[src/rtl/systolic_mmu_stream.sv]
`timescale 1ns/1ps
`default_nettype none
// ============================================================================
// Module   : systolic_mmu_stream
// Purpose  : NxN weight-stationary systolic matrix unit with streamed weight,
//            data and result handshakes, internal skew/de-skew and global stall.
//            Optional output clamp to 2^DW-1 when SYSTOLIC_SAT_EN is defined.
// Revision : 1.0  initial release
// ============================================================================
module systolic_mmu_stream #(
  parameter int N    = 4,
  parameter int DW   = 8,
  parameter int ACCW = 24
) (
  input  logic              clk,
  input  logic              rst,
  input  logic              wt_valid,
  output logic              wt_ready,
  input  logic [N*DW-1:0]   wt_in,
  input  logic              data_valid,
  output logic              data_ready,
  input  logic [N*DW-1:0]   data_in,
  input  logic              data_last,
  output logic              out_valid,
  input  logic              out_ready,
  output logic [N*ACCW-1:0] out_data,
  output logic              busy
);

  localparam int CW = $clog2(N + 1);

  typedef enum logic [1:0] {
    ST_IDLE  = 2'd0,
    ST_LOAD  = 2'd1,
    ST_READY = 2'd2,
    ST_DRAIN = 2'd3
  } state_t;

  state_t          r_state, w_state_nxt;
  logic [CW-1:0]   r_wt_cnt, w_wt_cnt_nxt;
  logic            w_stall, w_wt_acc, w_dat_acc, w_pipe_empty;
  logic [2*N-2:0]  r_vld;
  logic            r_out_valid;
  logic [N*ACCW-1:0] r_out_data;

  logic [DW-1:0]   r_w     [N][N];
  logic [DW-1:0]   r_x     [N][N-1];
  logic [ACCW-1:0] r_ps    [N][N];
  logic [DW-1:0]   w_xin   [N];
  logic [DW-1:0]   w_pe_x  [N][N];
  logic [ACCW-1:0] w_pe_ps [N][N];
  logic [ACCW-1:0] w_dsk   [N];
  logic [ACCW-1:0] w_lane  [N];

  assign w_stall      = r_out_valid & ~out_ready;
  assign w_wt_acc     = wt_valid & wt_ready;
  assign w_dat_acc    = data_valid & data_ready;
  assign w_pipe_empty = ~(|r_vld) & ~r_out_valid;
  assign out_valid    = r_out_valid;
  assign out_data     = r_out_data;

  always_ff @(posedge clk or posedge rst) begin
    if (rst) begin
      r_state  <= ST_IDLE;
      r_wt_cnt <= '0;
    end else begin
      r_state  <= w_state_nxt;
      r_wt_cnt <= w_wt_cnt_nxt;
    end
  end

  always_comb begin
    w_state_nxt  = r_state;
    w_wt_cnt_nxt = r_wt_cnt;
    wt_ready     = 1'b0;
    data_ready   = 1'b0;
    busy         = 1'b0;
    case (r_state)
      ST_IDLE: begin
        wt_ready = 1'b1;
        if (wt_valid) begin
          w_state_nxt  = ST_LOAD;
          w_wt_cnt_nxt = CW'(1);
        end
      end
      ST_LOAD: begin
        wt_ready = 1'b1;
        busy     = 1'b1;
        if (wt_valid) begin
          if (r_wt_cnt == CW'(N - 1)) begin
            w_state_nxt  = ST_READY;
            w_wt_cnt_nxt = '0;
          end else begin
            w_wt_cnt_nxt = r_wt_cnt + CW'(1);
          end
        end
      end
      ST_READY: begin
        // Data has priority: a pending vector blocks any weight reload.
        wt_ready   = ~data_valid;
        data_ready = ~w_stall;
        if (data_valid) begin
          if (!w_stall && data_last) w_state_nxt = ST_DRAIN;
        end else if (wt_valid) begin
          w_state_nxt  = ST_LOAD;
          w_wt_cnt_nxt = CW'(1);
        end
      end
      ST_DRAIN: begin
        busy = 1'b1;
        if (w_pipe_empty) w_state_nxt = ST_READY;
      end
      default: w_state_nxt = ST_IDLE;
    endcase
  end

  // Weights enter at row 0 and shift one row down per accepted beat.
  always_ff @(posedge clk or posedge rst) begin
    if (rst) begin
      for (int r = 0; r < N; r++)
        for (int c = 0; c < N; c++) r_w[r][c] <= '0;
    end else if (w_wt_acc) begin
      for (int c = 0; c < N; c++) begin
        r_w[0][c] <= wt_in[c*DW +: DW];
        for (int r = 1; r < N; r++) r_w[r][c] <= r_w[r-1][c];
      end
    end
  end

  genvar gr, gc;
  generate
    for (gr = 0; gr < N; gr++) begin : g_skew
      if (gr == 0) begin : g_direct
        assign w_xin[gr] = data_in[0 +: DW];
      end else begin : g_dly
        logic [DW-1:0] r_sk [gr];
        always_ff @(posedge clk or posedge rst) begin
          if (rst) begin
            for (int i = 0; i < gr; i++) r_sk[i] <= '0;
          end else if (!w_stall) begin
            r_sk[0] <= data_in[gr*DW +: DW];
            for (int i = 1; i < gr; i++) r_sk[i] <= r_sk[i-1];
          end
        end
        assign w_xin[gr] = r_sk[gr-1];
      end
    end

    for (gr = 0; gr < N; gr++) begin : g_pe_row
      for (gc = 0; gc < N; gc++) begin : g_pe_col
        if (gc == 0) begin : g_xl
          assign w_pe_x[gr][gc] = w_xin[gr];
        end else begin : g_xi
          assign w_pe_x[gr][gc] = r_x[gr][gc-1];
        end
        if (gr == 0) begin : g_pt
          assign w_pe_ps[gr][gc] = '0;
        end else begin : g_pi
          assign w_pe_ps[gr][gc] = r_ps[gr-1][gc];
        end
      end
    end

    for (gc = 0; gc < N; gc++) begin : g_deskew
      if (gc == N - 1) begin : g_direct
        assign w_dsk[gc] = r_ps[N-1][gc];
      end else begin : g_dly
        logic [ACCW-1:0] r_ds [N-1-gc];
        always_ff @(posedge clk or posedge rst) begin
          if (rst) begin
            for (int i = 0; i < N - 1 - gc; i++) r_ds[i] <= '0;
          end else if (!w_stall) begin
            r_ds[0] <= r_ps[N-1][gc];
            for (int i = 1; i < N - 1 - gc; i++) r_ds[i] <= r_ds[i-1];
          end
        end
        assign w_dsk[gc] = r_ds[N-2-gc];
      end
    end

`ifdef SYSTOLIC_SAT_EN
    localparam logic [ACCW-1:0] SAT_MAX = {{(ACCW-DW){1'b0}}, {DW{1'b1}}};
    for (gc = 0; gc < N; gc++) begin : g_sat
      assign w_lane[gc] = (w_dsk[gc] > SAT_MAX) ? SAT_MAX : w_dsk[gc];
    end
`else
    for (gc = 0; gc < N; gc++) begin : g_full
      assign w_lane[gc] = w_dsk[gc];
    end
`endif
  endgenerate

  always_ff @(posedge clk or posedge rst) begin
    if (rst) begin
      for (int r = 0; r < N; r++) begin
        for (int c = 0; c < N; c++) r_ps[r][c] <= '0;
        for (int c = 0; c < N - 1; c++) r_x[r][c] <= '0;
      end
    end else if (!w_stall) begin
      for (int r = 0; r < N; r++) begin
        for (int c = 0; c < N; c++)
          r_ps[r][c] <= w_pe_ps[r][c] +
                        ACCW'({{DW{1'b0}}, w_pe_x[r][c]} * {{DW{1'b0}}, r_w[r][c]});
        for (int c = 0; c < N - 1; c++) r_x[r][c] <= w_pe_x[r][c];
      end
    end
  end

  // Valid bit marches alongside the wavefront; output only updates on a real result.
  always_ff @(posedge clk or posedge rst) begin
    if (rst) begin
      r_vld       <= '0;
      r_out_valid <= 1'b0;
      r_out_data  <= '0;
    end else if (!w_stall) begin
      r_vld       <= {r_vld[2*N-3:0], w_dat_acc};
      r_out_valid <= r_vld[2*N-2];
      if (r_vld[2*N-2]) begin
        for (int c = 0; c < N; c++) r_out_data[c*ACCW +: ACCW] <= w_lane[c];
      end
    end
  end

endmodule
`default_nettype wire
[config.mk]
export PLATFORM = ihp-sg13g2
export DESIGN_NAME = systolic_mmu_stream
export DESIGN_NICKNAME = d
export VERILOG_FILES = /design/src/rtl/systolic_mmu_stream.sv
export SDC_FILE = /design/constraint.sdc
export NUM_CORES = 2
export LEC_CHECK = 0
export BUFFER_PORTS_ARGS = -buffer_cell sg13g2_buf_2
export CORE_MARGIN = 20
export CORE_UTILIZATION = 70
export CTS_BUF_LIST = sg13g2_buf_2 sg13g2_buf_4 sg13g2_buf_8
export CTS_CLUSTER_DIAMETER = 30
export CTS_CLUSTER_SIZE = 4
export DETAILED_ROUTE_END_ITERATION = 10
export PLACE_DENSITY_LB_ADDON = 0.15
export SLEW_MARGIN = 20
export SYNTH_ARGS = -nofsm -noshare
export SYNTH_HDL_FRONTEND = slang
export SYNTH_SLANG_ARGS = --single-unit
[constraint.sdc]
create_clock -name clk -period 20.7 [get_ports clk]
set_clock_uncertainty 0.05 [all_clocks]
set_input_delay 1.035 -clock clk [delete_from_list [all_inputs] [get_ports clk]]
set_output_delay 1.035 -clock clk [all_outputs]
set_load 0.01 [all_outputs]
# == Word level (Yosys, flattened, before mapping) ==
# Cells that the tools add are included.
# word_totals
regBits,877
latch_bits,0
ram_bits,0
romBits,0
input_bits,70
output_inout_bits,100
wordCells,133
n_memories,0
# op_classes
addsub,13
mul,16
div_mod_pow,0
magnitude_cmp,0
eq_ne,9
shifts,0
n_mux,15
bitwise_logic,9
n_reduce_logical,10
# ops
cell,n
$mul 8x8->16,16
$add 24x16->24,8
$add 16x16->17,4
$mux 2,6
$mux 3,4
$pmux 3 s3,1
$ne 2x2->1 const B,4
$pmux 2 s4,1
$reduce_or 7->1,1
$not 1->1,5
$and 1x1->1,4
$eq 2x2->1 const B,2
$reduce_and 4->1,1
$reduce_or 2->1,2
$add 3x1->3 const B,1
$eq 3x2->1 const B,1
$ne 3x3->1 const B,1
$reduce_and 3->1,1
$reduce_bool 3->1,1
$eq 2x1->1 const B,1
$logic_not 2->1,1
$mux 1,2
$pmux 1 s2,1
$reduce_and 2->1,1
other kinds (2),2

# == Logic depth before layout (Yosys ltp) ==
# logic_depth
depth_word,7
depth_mapped,28
ltp_nobuf,19

# == Worst setup path after synthesis ==
# OpenSTA, ideal clock, no wires.
# synth_timing
path_type,in2reg
startpoint,input port data_in[1]
endpoint,register r_ps[375] (netlist bit)
setup_ns,0.119
t_arrival_ns,3.171
required_time_ns,20.531
slack_ns,17.359
cell_stages,21
path_buffers,3
path_cell_list,buf_1 -> buf_2 -> nand2_1 -> xor2_1 -> xnor2_1 -> a21oi_1 -> o21ai_1 -> nand2_1 -> a22oi_1 -> o21ai_1 -> nor2b_1 -> o21ai_1 -> a21oi_1 -> a221oi_1 -> nor2_1 -> o21ai_1 -> buf_1 -> a21oi_1 -> nor3_1 -> nor3_1 -> a21o_1
# synth_via
elab_chain_cells,1
# synth_rtl
item,line_no,rtl
"start, declared",22,"input logic [N*DW-1:0] data_in,"
$mul 8x8->16,203,"ACCW'({{DW{1'b0}}, w_pe_x[r][c]} * {{DW{1'b0}}, r_w[r][c]});"
"end signal, assigned by index",202,r_ps[r][c] <= w_pe_ps[r][c] +
"end, declared",48,logic [ACCW-1:0] r_ps [N][N];
# No other way between the ends.
# A chain may end at the register's enable or synchronous reset.

# == Worst setup path after layout ==
# layout_timing
startpoint,register g_skew[2].g_dly.r_sk[1] (netlist bit)
endpoint,register r_ps[184] (netlist bit)
# layout_via
elab_chain_cells,2
# layout_rtl
item,line_no,rtl
"start, declared",136,logic [DW-1:0] r_sk [gr];
$mul 8x8->16,203,
$add 24x16->24,202,
# No other way between the ends.

==> run_results.csv <==
group,metric,value,unit
routing,final_antenna_net_count,0,
cts,cts_max_level,6,
grt,overflow,0,
floorplanning,taps,0,
floorplanning,die_h,503,microns
grt,grt_pass1_wl,438000,microns
routing,drt_iter0_drc,4569,
sta,setup_viol,0,
routing,vias,74281,
sta,worst_slew_pin_slew,0.483,ns
grt,grt_pass1_vias,70429,
final_layout,layout_commonest_cell,"nand2_1",
logic_synthesis,yosysSeqAreaShare,24.8,%
sta,period_share,18.7,%
routing,first_pass_iters,7,
cts,cts.hold.buffers_added,0,
cts,post-cts-setup-buffer-count,0,
logic_synthesis,synthDistinctLibCells,41,
floorplanning,fp.coreArea,211000,sq um
logic_synthesis,syn_avg_cell_area,12.7,sq um
worst_hold_path,worstHoldPathCells,2,
worst_hold_path,whs_endpoint,"r_wt_cnt[2]",
cts,cts_buffers,306,
routing,drcViolationCount,0,
placed_design,dp_hpwl,220000,microns
outcome,status,"complete, but fails checks",
critical_path,end_kind,"flip-flop",
sta,min_period,3.87,ns
floorplanning,die_area,253000,sq um
critical_path,crit_arrival,4.15,ns
critical_path,crit_type,"flip-flop to flip-flop",
critical_path,r2r-end,"r_ps[184]",
sta,hold_viol_final,0,
routing,dr_wl_metal4,14700,microns
floorplanning,rows,121,
sta,drv_fanout,1,
worst_hold_path,hold_class,"flip-flop to flip-flop",
floorplanning,fp.dieW,503,microns
final_layout,num_antenna_cells,0,
sta,final-max-slew-violation-count,0,
routing,wl_per_cell,23.8,microns
critical_path,critPathRequiredTime,20.98,ns
cts,cts.clk_slew.worst_paths,0.02,ns
logic_synthesis,synth-seq-cells,758,
floorplanning,ios,170,
logic_synthesis,synth_cells,11834,
critical_path,startpoint_type,"flip-flop",
critical_path,r2r-start,"g_skew[2].g_dly.r_sk[1]",
sta,fin_setup_tns,0,ns
sta,max_freq,258,MHz
logic_synthesis,yosys_warnings,1,
floorplanning,start_util,70.9,%
cts,cts_tree,"built",
final_layout,drive_gt1_share,5.11,%
logic_synthesis,synth-main-ff-cell,"dfrbpq_1",
critical_path,rrSetupSlack,16.83,ns
placed_design,port_buffers,150,
critical_path,worstPathMaxFanout,8,
placed_design,gp_congestion,0.494,
sta,slew-limit-headroom,80.7,%
final_layout,fin_nets,11577,
critical_path,rr_worst_depth,21,
grt,grt_max_degree,17,
logic_synthesis,netlist_area,150000,sq um
grt,antenna_found_initial,0,
final_layout,seq_area,37100,sq um
routing,viasPerCell,6.40,
routing,wl_metal3,119000,microns
final_layout,multi_input_area,95300,sq um
sta,rsz0062_at_grt,"no",
flow_run,maxCapViolations,0,
cts,cts_sinks,758,
cts,cts_root_buf,"buf_8",
grt,globalRouteTotalUtil,13.6,%
routing,wl,277000,microns
final_layout,fillCellCount,10276,
cts,cts_resized,0,
final_layout,area_growth,0.0172,%
cts,cts_buffer_depth,4,
cts,worst_skew_pair.late_latency,0.46,ns
outcome,failed_checks,"fanout limit",
final_layout,layout_common_cells,"nand2_1, xnor2_1, o21ai_1, nor2_1, buf_1",
worst_hold_path,hold_start,"r_wt_cnt[2]",
routing,wirelength_metal2,142000,microns
## how the worst max path moves through the flow
stage	startpoint	to	slack [ns]	cells past startpoint
after floorplan	rst	g_deskew[0].g_dly.r_ds[0]	6.70	1
after global placement	out_ready	r_ps[344]	16.64	14
after detailed placement	out_ready	r_ps[344]	16.58	14
after CTS	g_skew[2].g_dly.r_sk[1]	r_ps[184]	16.83	21
after global routing	g_skew[2].g_dly.r_sk[1]	r_ps[184]	16.38	21
final	g_skew[2].g_dly.r_sk[1]	r_ps[184]	16.83	21
## cell families after synthesis
logic type | Yosys count | synth area share (%)
xor+xnor | 1851 | 17.9
compound gates | 2500 | 16.4
flops | 758 | 24.8
mux | 466 | 5.64
buf+inv | 1931 | 11.7
simple gates | 4327 | 23.6
other cells | 1 | 0.00484
## stage by stage
step           area, sq um  util (%)  setup WS (ns)  std cells  hold WS [ns]
4_1_cts             150000      70.9          16.83      11615         0.226
2_1_floorplan       150000         -           6.70      11852         0.203
3_5_place_dp        141000      66.9          16.58      11199         0.215
5_1_grt             150000      70.9          16.38      11615         0.240
6_report            150000      70.9          16.83      11615         0.231
3_3_place_gp        141000      66.9          16.64      11199         0.214
## sequential cells by signal, indices dropped and copies added (netlist names)
register	flops
out_data	77
r_x	96
r_wt_cnt	3
r_state	2
r_w	128
r_ps	281
out_valid	1
g_skew.g_dly.r_sk	48
g_deskew.g_dly.r_ds	115
r_vld	7
## final cells by class
| class | count | area share [%] |
|---|---|---|
| Tie cell | 19 | 0.0919 |
| Clock inverter | 77 | 0.321 |
| Multi-Input combinational cell | 9144 | 63.6 |
| Sequential cell | 758 | 24.8 |
| Timing Repair Buffer | 924 | 4.65 |
| Inverter | 354 | 1.29 |
| Clock buffer | 339 | 5.33 |
## per-layer routing
metal	track usage [%]	part of all wire, %
Metal2	33.8	51
Metal3	21.5	43
Metal4	0.384	5.3
Metal5	0	0.061
## critical path, cell delays in order, from the launching register on
cell	delay, ns
dfrbpq_1	0.18
buf_1	0.25
buf_1	0.24
buf_1	0.19
nand2_1	0.11
xnor2_1	0.18
xnor2_1	0.14
xnor2_1	0.23
a22oi_1	0.12
nor4_1	0.32
nor2_1	0.17
a21oi_1	0.21
nand3_1	0.11
nand4_1	0.11
o21ai_1	0.17
a221oi_1	0.37
nor2_1	0.14
nor2_1	0.08
a21oi_1	0.05
o21ai_1	0.14
xor2_1	0.13
a21oi_1	0.07
## synth_stat cells, types with 261 or more instances
library cell     n  area share, %
nand2_1       1769            8.6
xnor2_1       1388             13
o21ai_1       1245            7.5
buf_1          958            4.6
nor2_1         809            3.9
dfrbpq_1       758             25
a21oi_1        709            4.3
mux2_1         466            5.6
xor2_1         463            4.5
inv_1          352            1.3
buf_2          312            1.9
and2_1         298            1.8
nand3_1        271            1.6
or2_1          261            1.6
Power is left out: the tool's default activity adds up to more than one toggle a clock period on the data nets, which glitch-free logic cannot reach.
